===== src/rtl/sysid_regbank_if.sv =====
// rtl/sysid_regbank_if.sv - Avalon-MM style bus bundle for sysid_regbank
// Purpose: groups the word-addressed slave bus signals of the register bank.
// Signals:
//   address[2:0]     word address (master -> slave)
//   read, write      transfer strobes, one transfer per cycle (master -> slave)
//   byteenable[3:0]  write byte lanes (master -> slave)
//   writedata[31:0]  write data (master -> slave)
//   readdata[31:0]   registered read data (slave -> master)
//   readdatavalid    one-cycle pulse per accepted read (slave -> master)
interface sysid_regbank_if;
  logic [2:0]  address;
  logic        read;
  logic        write;
  logic [3:0]  byteenable;
  logic [31:0] writedata;
  logic [31:0] readdata;
  logic        readdatavalid;

  modport master (
    output address, read, write, byteenable, writedata,
    input  readdata, readdatavalid
  );

  modport slave (
    input  address, read, write, byteenable, writedata,
    output readdata, readdatavalid
  );
endinterface


===== src/rtl/sysid_regbank.sv =====
// rtl/sysid_regbank.sv - system-identification register bank on a word-addressed slave bus
// Purpose: returns build ID, timestamp, version and capability words, provides
//   up to two byte-writable scratch words and an optional 64-bit uptime counter.
//   Read latency is fixed at one cycle; there is no wait state.
// Ports:
//   clock  rising-edge system clock
//   reset  synchronous, active-high reset
//   bus    sysid_regbank_if.slave (address, read, write, byteenable,
//          writedata in; readdata, readdatavalid out)
// Configuration macro: SYSID_UPTIME_EN - when defined, adds the uptime
//   counter at words 4/5 and sets CAPS[8]; when undefined, words 4/5 read 0.
module sysid_regbank #(
  parameter logic [31:0] ID_VALUE    = 32'h0000_0000,
  parameter logic [31:0] TIMESTAMP   = 32'h0000_0000,
  parameter logic [31:0] VERSION     = 32'h0001_0000,
  parameter int          NUM_SCRATCH = 2,
  parameter logic [31:0] SCRATCH_RST = 32'h0000_0000
) (
  input logic            clock,
  input logic            reset,
  sysid_regbank_if.slave bus
);

  // Out-of-range scratch counts are clamped so CAPS always matches the hardware.
  localparam int NS = (NUM_SCRATCH > 2) ? 2 : ((NUM_SCRATCH < 0) ? 0 : NUM_SCRATCH);
  localparam logic [1:0] NS_FIELD = 2'(NS);

`ifdef SYSID_UPTIME_EN
  localparam logic UPTIME_PRESENT = 1'b1;
`else
  localparam logic UPTIME_PRESENT = 1'b0;
`endif

  localparam logic [31:0] CAPS = {23'd0, UPTIME_PRESENT, 6'd0, NS_FIELD};

  logic [31:0] scratch [2];
  logic [31:0] rd_word;

  // Scratch words: per-lane update; words beyond NS never change and read as 0.
  always_ff @(posedge clock) begin
    if (reset) begin
      for (int i = 0; i < 2; i++) begin
        scratch[i] <= SCRATCH_RST;
      end
    end else if (bus.write) begin
      for (int i = 0; i < 2; i++) begin
        if ((i < NS) && (bus.address == 3'(6 + i))) begin
          for (int k = 0; k < 4; k++) begin
            if (bus.byteenable[k]) begin
              scratch[i][8*k +: 8] <= bus.writedata[8*k +: 8];
            end
          end
        end
      end
    end
  end

`ifdef SYSID_UPTIME_EN
  logic [63:0] uptime;
  logic [31:0] snapshot;

  // A write to word 4 clears the counter and takes priority over counting.
  // Reading word 4 captures the upper half so a following read of word 5
  // returns a value consistent with the lower half already read.
  always_ff @(posedge clock) begin
    if (reset) begin
      uptime   <= 64'd0;
      snapshot <= 32'd0;
    end else begin
      if (bus.write && (bus.address == 3'd4)) begin
        uptime <= 64'd0;
      end else begin
        uptime <= uptime + 64'd1;
      end
      if (bus.read && (bus.address == 3'd4)) begin
        snapshot <= uptime[63:32];
      end
    end
  end
`endif

  // Read mux sees pre-update register values, so a same-cycle write is not
  // reflected in the data returned for that read.
  always_comb begin
    rd_word = 32'd0;
    case (bus.address)
      3'd0: rd_word = ID_VALUE;
      3'd1: rd_word = TIMESTAMP;
      3'd2: rd_word = VERSION;
      3'd3: rd_word = CAPS;
`ifdef SYSID_UPTIME_EN
      3'd4: rd_word = uptime[31:0];
      3'd5: rd_word = snapshot;
`endif
      3'd6: rd_word = (NS > 0) ? scratch[0] : 32'd0;
      3'd7: rd_word = (NS > 1) ? scratch[1] : 32'd0;
      default: rd_word = 32'd0;
    endcase
  end

  // Reset has priority, so a read sampled together with reset never completes.
  always_ff @(posedge clock) begin
    if (reset) begin
      bus.readdata      <= 32'd0;
      bus.readdatavalid <= 1'b0;
    end else begin
      bus.readdatavalid <= bus.read;
      if (bus.read) begin
        bus.readdata <= rd_word;
      end
    end
  end

endmodule


===== src/flat_wrapper.sv =====
// flat-port wrapper written by rule: the top's interface ports become plain ports
module sysid_regbank_flat 
#(
  parameter logic [31:0] ID_VALUE    = 32'h0000_0000,
  parameter logic [31:0] TIMESTAMP   = 32'h0000_0000,
  parameter logic [31:0] VERSION     = 32'h0001_0000,
  parameter int          NUM_SCRATCH = 2,
  parameter logic [31:0] SCRATCH_RST = 32'h0000_0000
)
  (clock, reset, bus_address, bus_read, bus_write, bus_byteenable, bus_writedata, bus_readdata, bus_readdatavalid);
  sysid_regbank_if bus_i ();
  input logic clock;
  input logic reset;
  input wire logic [$bits(bus_i.address)-1:0] bus_address;
  input wire logic [$bits(bus_i.read)-1:0] bus_read;
  input wire logic [$bits(bus_i.write)-1:0] bus_write;
  input wire logic [$bits(bus_i.byteenable)-1:0] bus_byteenable;
  input wire logic [$bits(bus_i.writedata)-1:0] bus_writedata;
  output wire logic [$bits(bus_i.readdata)-1:0] bus_readdata;
  output wire logic [$bits(bus_i.readdatavalid)-1:0] bus_readdatavalid;
  assign bus_i.address = bus_address;
  assign bus_i.read = bus_read;
  assign bus_i.write = bus_write;
  assign bus_i.byteenable = bus_byteenable;
  assign bus_i.writedata = bus_writedata;
  assign bus_readdata = bus_i.readdata;
  assign bus_readdatavalid = bus_i.readdatavalid;
  sysid_regbank #(.ID_VALUE(ID_VALUE), .TIMESTAMP(TIMESTAMP), .VERSION(VERSION), .NUM_SCRATCH(NUM_SCRATCH), .SCRATCH_RST(SCRATCH_RST)) u_core (.clock(clock), .reset(reset), .bus(bus_i));
endmodule

===== config.mk =====
export PLATFORM = asap7
export DESIGN_NAME = sysid_regbank_flat
export DESIGN_NICKNAME = d
export VERILOG_FILES = /design/src/rtl/sysid_regbank_if.sv /design/src/rtl/sysid_regbank.sv /design/src/flat_wrapper.sv
export SDC_FILE = /design/constraint.sdc
export NUM_CORES = 1
export LEC_CHECK = 0
export ABC_CLOCK_PERIOD_IN_PS = 574
export BUFFER_PORTS_ARGS = -buffer_cell BUFx4_ASAP7_75t_R
export CAP_MARGIN = 40
export CORE_UTILIZATION = 45
export CORNER = WC
export DETAILED_ROUTE_END_ITERATION = 8
export GPL_TIMING_DRIVEN = 0
export PLACE_DENSITY = 0.71
export SETUP_SLACK_MARGIN = 2.0
export SYNTH_ARGS = -nofsm -noshare
export SYNTH_HDL_FRONTEND = slang
export SYNTH_SLANG_ARGS = --single-unit

===== constraint.sdc =====
# times in ps, capacitances in fF
create_clock -name clock -period 574 [get_ports clock]
set_input_delay 114.8 -clock clock [delete_from_list [all_inputs] [get_ports clock]]
set_output_delay 114.8 -clock clock [all_outputs]
set_load 0.5 [all_outputs]

# After elaboration in Yosys (flattened, before gate mapping)
# Memories as Yosys holds them, arrays and structs flattened.
# Cells that the tools add are included.
[classes]
bitwise_logic = 8
eq_ne = 4
n_mux = 47
[op_table]
columns = ["op", "n"]
rows = [
  ["$pmux W32 S4", 1],
  ["$mux W8", 8],
  ["$mux W1", 38],
  ["$or A1 B1 Y1", 8],
  ["$eq A3 B2 Y1 const B", 2],
  ["$eq A3 B3 Y1 const B", 2],
]
[totals]
ff_bits = 33
n_memories = 1
out_inout_bits = 33
mem_bits_rw = 64
word_cells = 62
[memory_table]
columns = ["name", "depth", "width", "read_ports", "rd_clocked_by_memory_dff", "wr", "line", "rtl"]
rows = [
  ["u_core.scratch", 2, 32, 2, 0, 2, "sysid_regbank.sv:36", "logic [31:0] scratch [2];"],
]

# Depth between registers and ports, before layout
# Gate-level depths: netlist of the first run.
[logic_depth]
word_depth = 6
ltp_mapped = 7
ltp_nobuf = 4

# Worst setup path before layout of the first run
# Ideal clock, no wire load.
[synth_timing]
kind = "input port to flip-flop"
from = "input port reset"
to = "memory u_core.scratch[1][13]"
t_required_ps = 564.8
path_slack_ps = 221.1
arrival_time_ps = 343.7
n_path_buf = 3
cell_stages = 7
cell_sequence = "BUFx8 INVx3 AND4x2 BUFx12f BUFx12f NOR3x1 AO21x2"
[synth_rtl]
columns = ["element", "line", "rtl"]
rows = [
  ["start: declaration", "flat_wrapper.sv:13", "input logic reset;"],
  ["end: declaration", "sysid_regbank.sv:36", ""],
]

# Final worst setup path of the first run
[layout_timing]
from = "register, netlist name u_core.bus.readdata[16]"
to = "output port bus_readdata[16]"
[layout_rtl]
columns = ["element", "line", "rtl"]
rows = [
  ["end: declaration", "flat_wrapper.sv:19", "output wire logic [$bits(bus_i.readdata)-1:0] bus_readdata;"],
]
# No word-level cell between the ends.

==> out/results.tsv, run 1 <==
stage	metric	value	unit
logic_synthesis	Netlist Area Pre-Place	63.5	um2
cells_and_area	Inserted Diodes	0	
clock_tree	Hold Buf Count CTS	0	
placement	port bufs	73	
clock_tree	Root Buffer	BUFx4	
clock_tree	post-cts resize count	0	
placement	pre-CTS WS	168	ps
logic_synthesis	synthesized net count	471	
logic_synthesis	area leader, netlist	DFFHQNx1	
power	Pwr per Cell Area	4070	nW/um2
worst_setup_path	crit start category	register	
job	# Max-Cap Violations	0	
drt	vias per cell	6.88	
timing	Achievable Freq	2.74	GHz
drt	WL final	1250	um
die	cell row count	43	
timing	fin. max-slew vios	0	
global_routing	GRT Total Usage	8.19	%
timing	actual slew at the worst max-slew pin	135	ps
logic_synthesis	synth top area cells	DFFHQNx1, OAI22x1, OA22x2, AO21x1, NAND2x1	
global_routing	largest net degree at the start of global routing	15	
power	switching share of power	24.0	%
worst_setup_path	CP Class	register to output pin	
die	io pins	76	
clock_tree	H-tree levels	3	
worst_setup_path	R2R cell count	4	
placement	Inst Count DP	587	
worst_setup_path	Worst Setup End Kind	output pin	
worst_setup_path	crit path DAT	250	ps
cells_and_area	Final nets	555	
timing	RSZ-0062 raised after global routing	no	
drt	DRC viols	0	
power	Leak	957	nW
timing	Fin. Hold Viols	0	
clock_tree	TritonCTS clock tree	done	
placement	gpl congestion	0.542	
drt	post-DR wirelength/cell	2.08	um
worst_setup_path	Critical Path RT	459	ps
hold_path	WHS Path Cells	3	
power	switching pwr	0.0738	mW
global_routing	vias in the first global route	3978	
clock_tree	clk slew on worst S/H paths	40	ps
cells_and_area	fin cells	603	
timing	slew margin rel.	58.0	%
drt	ANT nets after route	0	
drt	Vias	4146	
global_routing	global-route wire length before repair	2010	um
timing	final setup skew	6.89	ps
logic_synthesis	Yosys cell types	28	
logic_synthesis	Syn Area/Cell	0.148	um2
clock_tree	Post-CTS Setup Inserts	0	
logic_synthesis	Seq/Total Area, Yosys	44.6	%
clock_tree	Clk Latency, worst-skew pair	95	ps
die	die area	193	um2
die	Core Box Area	137	um2
drt	Pre-Repair DR Iteration Count	3	
logic_synthesis	Syn Inst Count	428	
power	clock group share of total power	32.5	%
logic_synthesis	Warnings, synthesis	1	
power	Reg power frac	53.8	%
power	Gate power share	13.7	%
placement	estimated wirelength of the detail-placed design	913	um
die	Die Width	13.9	um
drt	DR iter-0 viols	114	
clock_tree	clk sinks	97	
power	worst vdd ir	1.58	mV
power	Internal	0.232	mW
cells_and_area	Area Growth Syn to Fin	18.9	%
run_status	outcome	finished clean	
cells_and_area	fraction of layout cells with a size suffix above 1	34.2	%
timing	Final Setup Violations	0	
timing	final period utilization	63.6	%
die	Die H	13.9	um
die	Initial Util	46.2	%
clock_tree	Longest Clk Path Bufs	2	
timing	setup TNS	0	ps
timing	final worst setup slack	209	ps
hold_path	worst hold path class	input pin to register	
clock_tree	CTS buffer count	9	
worst_setup_path	Crit Path Max Fanout	2	
timing	minimum clock period	365	ps
cells_and_area	Core Util, Final	54.9	%
logic_synthesis	Yosys top cell area share	44.6	%
logic_synthesis	flop and latch count out of synthesis	97	
global_routing	Remaining Overflow, GRT	0	
==> per-layer routing <==
layer | part of all wire [%] | wire, um | track usage (%) | up-vias
M5 | 4.4 | 55 | 3.62 | 0
M7 | 0 | 0 | 0 | -
M1 | - | - | - | 1652
M3 | 45 | 566 | 14.8 | 202
M2 | 43 | 536 | 19.9 | 2238
M4 | 7.6 | 95 | 2.07 | 54
M6 | 0 | 0 | 0 | 0
==> layout make-up <==
| class | count | area (um2) |
|---|---|---|
| Fill cell | 707 | 61.9 |
| Sequential cell | 97 | 28.3 |
| Timing Repair Buffer | 73 | 7.45 |
| Tap cell | 86 | 2.51 |
| Clock buffer | 16 | 2.01 |
| Buffer | 34 | 3.72 |
| Inverter | 45 | 2.01 |
| Multi-Input combinational cell | 252 | 29.5 |
==> critical path, stage by stage (launching register included) <==
cell	delay, ps
DFFHQNx1	95
INVx1	20
BUFx4	41
==> state kept, by name (all words and copies together) (netlist names) <==
signal	count
u_core.bus.readdata	32
u_core.bus.readdatavalid	1
u_core.scratch	64
==> cells in the mapped netlist <==
library cell / n
AO21x2: 4
AND4x2: 3
OAI21x1: 9
BUFx2: 20
AND2x2: 7
NOR2x1: 1
AND3x4: 1
OA21x2: 2
BUFx4: 1
DFFHQNx1: 97
BUFx6f: 2
BUFx8: 2
AO21x1: 45
NAND2x1: 45
AND2x4: 1
BUFx12f: 4
OR3x1: 10
BUFx3: 4
BUFx4f: 1
INVx2: 1
OA22x2: 30
NOR3x1: 16
AND3x1: 2
AO31x2: 4
INVx1: 43
OAI22x1: 41
AOI21x1: 31
INVx3: 1
==> power groups by stage <==
stage	sequential [mW]	clock, mW	combinational, mW
after global placement	0.172	0	0.0418
after floorplan	0.171	0	0.0263
final	0.165	0.0997	0.0419
after CTS	0.165	0.101	0.0422
after global routing	0.165	0.106	0.0440
after detailed placement	0.172	0	0.0421
==> placed cells by master, fill, tap and decap left out, drive strengths merged, types with 9 or more instances in the layout <==
master and n:
BUF 123, DFFHQN 97, AO21 49, NAND2 45, INV 45, OAI22 41
AOI21 31, OA22 30, NOR3 16, OR3 10, OAI21 9
==> logic make-up after synthesis <==
group | after synthesis | share of synthesized area, %
simple gates | 86 | 14.1
flops | 97 | 44.6
buf+inv | 79 | 9.03
compound gates | 166 | 32.3
==> per-stage QoR <==
step	hold slack [ps]	power [mW]	area (um2)
after detailed placement	76.7	0.214	73.4
final	56.2	0.307	75.4
after global routing	48.7	0.315	75.4
after floorplan	73.4	0.198	63.5
after CTS	53.7	0.308	75.4
after global placement	75.9	0.214	73.4
==> final timing paths <==
path | from | to | slack [ps]
hold reg to reg | u_core.scratch[0][30]$_SDFFCE_PN0P_ | u_core.scratch[0][30]$_SDFFCE_PN0P_ | 76
hold / removal | bus_writedata[27] | u_core.scratch[1][27]$_DFFE_PP_ | 56
setup reg to reg | u_core.scratch[0][16]$_SDFFCE_PN0P_ | u_core.bus.readdata[16]$_SDFFE_PP0P_ | 341
setup / recovery | u_core.bus.readdata[16]$_SDFFE_PP0P_ | bus_readdata[16] | 209
No activity file was read; power rests on OpenSTA's default activity.
==> run 2, diff against run 1 <==
- ABC_AREA: not set -> 1
- ABC_CLOCK_PERIOD_IN_PS: 574 -> 360
- clock period: 574 -> 360 ps (I/O delays scaled with it)
==> out/results.tsv, run 2 <==
stage	metric	value	unit	change
cells_and_area	top flop regs	u_core.scratch: 64 flops, u_core.bus.readdata: 32 flops, u_core.bus.readdatavalid: 1 flops		unchanged
cells_and_area	Area Growth Syn to Fin	17.8	%	was 18.9%
worst_setup_path	Worst Setup End Kind	register		was output pin
worst_setup_path	CP Cell Sequence	BUFx4 > NAND2x2 > NOR2x2 > NAND2x2 > NAND2x2 > NOR2x2 > BUFx12f > OAI21x1		was INVx1 > BUFx4
die	io pins	76		unchanged
die	die area	201	um2	was 193 um2
timing	final hold slack	12.7	ps	was 56.2 ps
logic_synthesis	Synth top cells by count	INVx1, DFFHQNx1, NAND2x1, OA21x2, OAI21x1		was DFFHQNx1, AO21x1, NAND2x1, INVx1, OAI22x1
power	Pwr per Cell Area	6180	nW/um2	was 4070 nW/um2
logic_synthesis	async set-or-reset flop fraction in the synthesized netlist	0	%	unchanged
cells_and_area	Inserted Diodes	0		unchanged
logic_synthesis	largest family of logic cells by synthesized area	compound AO/OA/AOI/OAI gates		unchanged
global_routing	Remaining Overflow, GRT	0		unchanged
cells_and_area	commonest non-fill, non-tap cells in the layout	INVx1, DFFHQNx1, BUFx4		was DFFHQNx1, BUFx4, NAND2x1, AO21x1, INVx1
clock_tree	Hold Buf Count CTS	1		was 0
logic_synthesis	dominant cell by count in the synthesized netlist	INVx1		was DFFHQNx1
cells_and_area	largest register by flop count	u_core.scratch		unchanged
logic_synthesis	Syn Area/Cell	0.128	um2	was 0.148 um2
logic_synthesis	compound-cell area share of the yosys netlist	29.8	%	was 32.3%
logic_synthesis	Yosys cell types	22		was 28
power	Leak	1000	nW	was 957 nW
worst_setup_path	Crit Path Max Fanout	10		was 2
hold_path	worst hold path class	input pin to register		unchanged
logic_synthesis	synthesized net count	563		was 471
timing	final setup skew	6.32	ps	was 6.89 ps
drt	M2 wire length	523	um	was 536 um
die	Initial Util	46.3	%	was 46.2%
logic_synthesis	post-synthesis simple-gate area fraction	15.4	%	was 14.1%
global_routing	GRT Total Usage	8.20	%	was 8.19%
global_routing	global-route wire length before repair	2030	um	was 2010 um
drt	DR iter-0 viols	64		was 114
drt	ANT nets after route	0		unchanged
drt	post-DR wirelength/cell	1.82	um	was 2.08 um
cells_and_area	fraction of layout cells with a size suffix above 1	33.0	%	was 34.2%
timing	final worst setup slack	40.5	ps	was 209 ps
cells_and_area	Post-Layout Inst Area	78.6	um2	was 75.4 um2
logic_synthesis	top_reg_cell synth	DFFHQNx1		unchanged
timing	RSZ-0062 raised after global routing	no		unchanged
die	Die Width	14.2	um	was 13.9 um
die	Core Box Area	144	um2	was 137 um2
die	cell row count	44		was 43
worst_setup_path	Crit-path slowest cell	NOR2x2		was DFFHQNx1
timing	minimum clock period	320	ps	
clock_tree	Post-CTS Setup Inserts	0		unchanged
clock_tree	CTS buffer count	9		unchanged
drt	WL M3	582	um	was 566 um
timing	slew margin rel.	58.0	%	about the same
logic_synthesis	area leader, netlist	DFFHQNx1		unchanged
global_routing	largest net degree at the start of global routing	15		unchanged
drt	WL final	1270	um	was 1250 um
power	Overall Power	0.486	mW	was 0.307 mW
die	Die H	14.2	um	was 13.9 um
timing	Final Setup Violations	0		unchanged
clock_tree	Root Buffer	BUFx4		unchanged
job	# Max-Cap Violations	0		unchanged
logic_synthesis	synthesized-area fraction occupied by adder cells	0	%	unchanged
clock_tree	clk sinks	97		unchanged
cells_and_area	commonest non-fill, non-tap cell in the layout	INVx1		was DFFHQNx1
timing	Fin. Hold Viols	0		unchanged
clock_tree	post-cts resize count	0		unchanged
power	worst vdd ir	1.91	mV	was 1.58 mV
timing	actual slew at the worst max-slew pin	134	ps	was 135 ps
clock_tree	TritonCTS clock tree	done		unchanged
logic_synthesis	Warnings, synthesis	1		unchanged
drt	DRC viols	0		unchanged
worst_setup_path	crit path DAT	392	ps	was 250 ps
drt	WL M4	101	um	was 95 um
clock_tree	H-tree levels	3		unchanged
logic_synthesis	post-synthesis xor/xnor area fraction	0	%	unchanged
placement	port bufs	74		was 73
logic_synthesis	Syn Inst Count	520		was 428
timing	Achievable Freq	3.13	GHz	
drt	vias per cell	6.33		was 6.88
drt	Vias	4420		was 4,146
placement	gpl congestion	0.546		was 0.542
clock_tree	Longest Clk Path Bufs	2		unchanged
timing	fin. max-slew vios	0		unchanged
logic_synthesis	flop and latch count out of synthesis	97		unchanged
placement	pre-CTS WS	-62.6	ps	was 168 ps
worst_setup_path	CP Class	input pin to register		was register to output pin
global_routing	vias in the first global route	4361		was 3,978
cells_and_area	max reg flops	64		unchanged
logic_synthesis	Netlist Area Pre-Place	66.8	um2	was 63.5 um2
logic_synthesis	Yosys top cell area share	42.4	%	was 44.6%
drt	Pre-Repair DR Iteration Count	3		unchanged
placement	estimated wirelength of the detail-placed design	961	um	was 913 um
placement	placed inst area	76.9	um2	was 73.4 um2
worst_setup_path	crit start category	input pin		was register
timing	final period utilization	88.8	%	
clock_tree	clk slew on worst S/H paths	43	ps	was 40 ps
cells_and_area	number of fill cells in the layout	767		was 707
clock_tree	Clk Latency, worst-skew pair	97	ps	was 95 ps
worst_setup_path	Critical Path RT	432	ps	was 459 ps
run_status	outcome	finished clean		unchanged
worst_setup_path	most used cell, CP	NAND2x2		
logic_synthesis	synth top area cells	DFFHQNx1, OA21x2, NAND2x1, INVx1, OAI21x1		was DFFHQNx1, OAI22x1, OA22x2, AO21x1, NAND2x1
worst_setup_path	slowest cell delay on critical path	63	ps	was 95 ps
logic_synthesis	Seq/Total Area, Yosys	42.4	%	was 44.6%
cells_and_area	Final nets	649		was 555
run 2: per-layer routing:
metal  vias to the layer above  GRT usage, %  share of wire (%)
M1                        1808             -                  -
M2                        2362          18.0                 41
M3                         194          15.9                 46
M4                          56          2.60                8.0
M5                           0          3.61                4.7
M6                           0             0                  0
M7                           -             0                  0
run 2: final timing paths:
kind | slack (ps) | depth (start not counted) | endpoint | from
max | 40 | 8 | u_core.scratch[0][20]$_SDFFCE_PN0P_ | bus_address[2]
min | 13 | 3 | u_core.scratch[1][19]$_DFFE_PP_ | bus_writedata[19]
max reg2reg | 133 | 5 | u_core.bus.readdata[1]$_SDFFE_PP0P_ | u_core.scratch[1][1]$_DFFE_PP_
min reg2reg | 76 | 1 | u_core.scratch[1][31]$_DFFE_PP_ | u_core.scratch[1][31]$_DFFE_PP_
run 2: final cells by class:
class	count	area (um2)	share of cell area [%]
Buffer	25	2.77	3.52
Clock buffer	14	1.59	2.02
Clock inverter	1	0.0729	0.0927
Inverter	123	5.54	7.05
Multi-Input combinational cell	275	30.2	38.4
Sequential cell	97	28.3	36.0
Tap cell	88	2.57	3.26
Timing Repair Buffer	75	7.63	9.70
run 2: cell families after synthesis:
kind of cell,after synthesis
AOI/OAI and AO/OA,172
DFF,97
and+or+nand+nor,103
buffers and inverters,148
run 2: where the power goes:
| part | internal, mW | total, mW | switching [mW] | leakage [nW] |
|---|---|---|---|---|
| Clock | 0.0610 | 0.140 | 0.0788 | 27.7 |
| Sequential | 0.262 | 0.265 | 0.00323 | 260 |
| Combinational | 0.0388 | 0.0807 | 0.0412 | 714 |
run 2: metrics by stage:
step / utilization (%) / setup TNS [ps] / cells
final: 54.5 / 0 / 698
after floorplan: - / 0 / 520
after CTS: 54.5 / 0 / 698
after global placement: 53.3 / -2639 / 682
after global routing: 54.5 / 0 / 698
after detailed placement: 53.3 / -2811 / 682
run 2: critical path, delay by kind of cell:
family / cells / cell delay, ps
AND/OR/NAND/NOR: 5 / 209
AO/OA/AOI/OAI: 1 / 21
buffers and inverters: 2 / 82
==> run 3, diff against run 2 <==
- ABC_CLOCK_PERIOD_IN_PS: 360 -> 270
- PLACE_DENSITY: 0.71 -> 0.73
- clock period: 360 -> 270 ps (I/O delays scaled with it)
==> out/results.tsv, run 3 (synthesis results as in run 2) <==
stage	metric	value	unit	change
power	Pwr per Cell Area	7990	nW/um2	was 6180 nW/um2
clock_tree	H-tree levels	3		unchanged
cells_and_area	commonest non-fill, non-tap cells in the layout	INVx1, DFFHQNx1, BUFx2		was INVx1, DFFHQNx1, BUFx4
run_status	outcome	complete, but fails checks		was finished clean
worst_setup_path	crit start category	register		was input pin
drt	DR iter-0 viols	71		was 64
hold_path	worst hold path class	input pin to register		unchanged
cells_and_area	commonest non-fill, non-tap cell in the layout	INVx1		unchanged
drt	ANT nets after route	0		unchanged
cells_and_area	Area Growth Syn to Fin	28.1	%	was 17.8%
clock_tree	CTS buffer count	9		unchanged
clock_tree	Longest Clk Path Bufs	2		unchanged
die	Initial Util	46.3	%	unchanged
drt	WL final	1330	um	was 1270 um
worst_setup_path	Crit-path slowest cell	DFFHQNx1		was NOR2x2
global_routing	largest net degree at the start of global routing	15		unchanged
cells_and_area	Core Util, Final	59.2	%	was 54.5%
hold_path	min-delay src	bus_writedata[17]		was bus_writedata[19]
cells_and_area	top flop regs	u_core.scratch: 64 flops, u_core.bus.readdata: 32 flops, u_core.bus.readdatavalid: 1 flops		unchanged
worst_setup_path	CP Cell Sequence	INVx1 > BUFx4f		was BUFx4 > NAND2x2 > NOR2x2 > NAND2x2 > NAND2x2 > NOR2x2 > BUFx12f > OAI21x1
run_status	failing checks	negative setup slack		
die	Die Width	14.2	um	unchanged
cells_and_area	Multi-input gate area	30.6	um2	was 30.2 um2
placement	pre-CTS WS	-132	ps	was -62.6 ps
die	Die H	14.2	um	unchanged
timing	RSZ-0062 raised after global routing	yes		was no
power	Leak	1150	nW	was 1000 nW
clock_tree	TritonCTS clock tree	done		unchanged
timing	final setup skew	5.60	ps	was 6.32 ps
cells_and_area	largest register by flop count	u_core.scratch		unchanged
drt	DRC viols	0		unchanged
worst_setup_path	crit path from	u_core.bus.readdata[18]$_SDFFE_PP0P_		was bus_address[2]
drt	Vias	4683		was 4,420
timing	actual slew at the worst max-slew pin	109	ps	was 134 ps
worst_setup_path	CP Class	register to output pin		was input pin to register
global_routing	global-route wire length before repair	2130	um	was 2030 um
worst_setup_path	Worst R2R Start	u_core.scratch[1][1]$_DFFE_PP_		unchanged
worst_setup_path	Crit Path Max Fanout	2		was 10
die	io pins	76		unchanged
placement	port bufs	74		unchanged
die	Core Box Area	144	um2	unchanged
global_routing	Remaining Overflow, GRT	0		unchanged
global_routing	vias in the first global route	4683		was 4,361
cells_and_area	FF+latch area	28.3	um2	unchanged
placement	estimated wirelength of the detail-placed design	949	um	was 961 um
clock_tree	Clk Latency, worst-skew pair	96	ps	was 97 ps
clock_tree	clk slew on worst S/H paths	40	ps	was 43 ps
drt	post-DR wirelength/cell	1.74	um	was 1.82 um
cells_and_area	number of fill cells in the layout	760		was 767
timing	final worst setup slack	-15.9	ps	was 40.5 ps
die	die area	201	um2	unchanged
timing	slew margin rel.	66.1	%	was 58.0%
timing	setup TNS	-407	ps	was 0 ps
drt	vias per cell	6.11		was 6.33
cells_and_area	Final nets	717		was 649
worst_setup_path	Critical Path RT	216	ps	was 432 ps
timing	final period utilization	106	%	
power	worst vdd ir	2.56	mV	was 1.91 mV
clock_tree	clk sinks	97		unchanged
timing	Fin. Hold Viols	0		unchanged
die	cell row count	44		unchanged
job	# Max-Cap Violations	0		unchanged
timing	Achievable Freq	3.50	GHz	
worst_setup_path	CP Buf/Inv Count	2		unchanged
global_routing	GRT Total Usage	8.51	%	was 8.20%
worst_setup_path	CP top delay family	flip-flops		was simple AND/OR/NAND/NOR gates
clock_tree	Root Buffer	BUFx4		unchanged
drt	Pre-Repair DR Iteration Count	3		unchanged
timing	Final Setup Violations	33		was 0
worst_setup_path	crit path DAT	232	ps	was 392 ps
timing	fin. max-slew vios	0		unchanged
cells_and_area	Inserted Diodes	0		unchanged
timing	minimum clock period	286	ps	
cells_and_area	fraction of layout cells with a size suffix above 1	42.4	%	was 33.0%
power	Overall Power	0.683	mW	was 0.486 mW
worst_setup_path	Worst Setup End Kind	output pin		was register
worst_setup_path	slowest cell delay on critical path	82	ps	was 63 ps
placement	gpl congestion	0.541		was 0.546
cells_and_area	max reg flops	64		unchanged
## run 3: cell count changes in the layout (fill, tap and decap cells not counted), sizes merged
| cell | before | now |
|---|---|---|
| INV | 124 | 123 |
| BUF | 114 | 184 |
## run 3: layout make-up
cell class | count | area share (%)
Multi-Input combinational cell | 275 | 35.8
Inverter | 123 | 6.72
Clock buffer | 16 | 2.23
Tap cell | 88 | 3.00
Timing Repair Buffer | 143 | 15.7
Sequential cell | 97 | 33.1
Buffer | 25 | 3.51
## run 3: final timing paths
check | cells after the start | endpoint | slack, ps
worst max-delay path | 2 | bus_readdata[18] | -16
worst min-delay path | 4 | u_core.scratch[1][17]$_DFFE_PP_ | 20
worst max register to register | 6 | u_core.bus.readdata[1]$_SDFFE_PP0P_ | 26
worst min register to register | 1 | u_core.scratch[1][27]$_DFFE_PP_ | 76
## run 3: worst min-delay path, cell delays in order
cell and delay [ps]:
BUFx2 23, BUFx4 38, INVx1 14, OAI22x1 13
## run 3: routing by layer
layer	track usage (%)	up-vias	wire, um
M6	0	0	0
M2	18.1	2474	524
M4	2.30	56	99
M7	0	-	0
M5	3.47	0	54
M3	17.5	208	654
M1	-	1945	-
## run 3: stage by stage
step | instance area [um2] | cells | hold WS (ps)
3_3_place_gp | 77.5 | 682 | 75.9
3_5_place_dp | 77.5 | 682 | 76.5
5_1_grt | 85.5 | 767 | 14.4
6_report | 85.5 | 767 | 20.3
4_1_cts | 84.1 | 753 | 0.00616
2_1_floorplan | 67.4 | 520 | 59.6
## run 3: power by group
part           switching (mW)  total, mW  leakage, nW  internal, mW
Sequential            0.00473      0.354          260         0.349
Clock                   0.105      0.204         33.2        0.0993
Combinational          0.0606      0.125          852        0.0636
## run 3: repair_timing
item / 4_1_cts / 5_1_grt
resized for setup: 38 / 18
setup endpoints to repair: 63 / 33
endpoints found under the hold margin: 53 / 4
setup buffers: 22 / 12
pin swaps: 3 / 0
hold buffers: 33 / 2
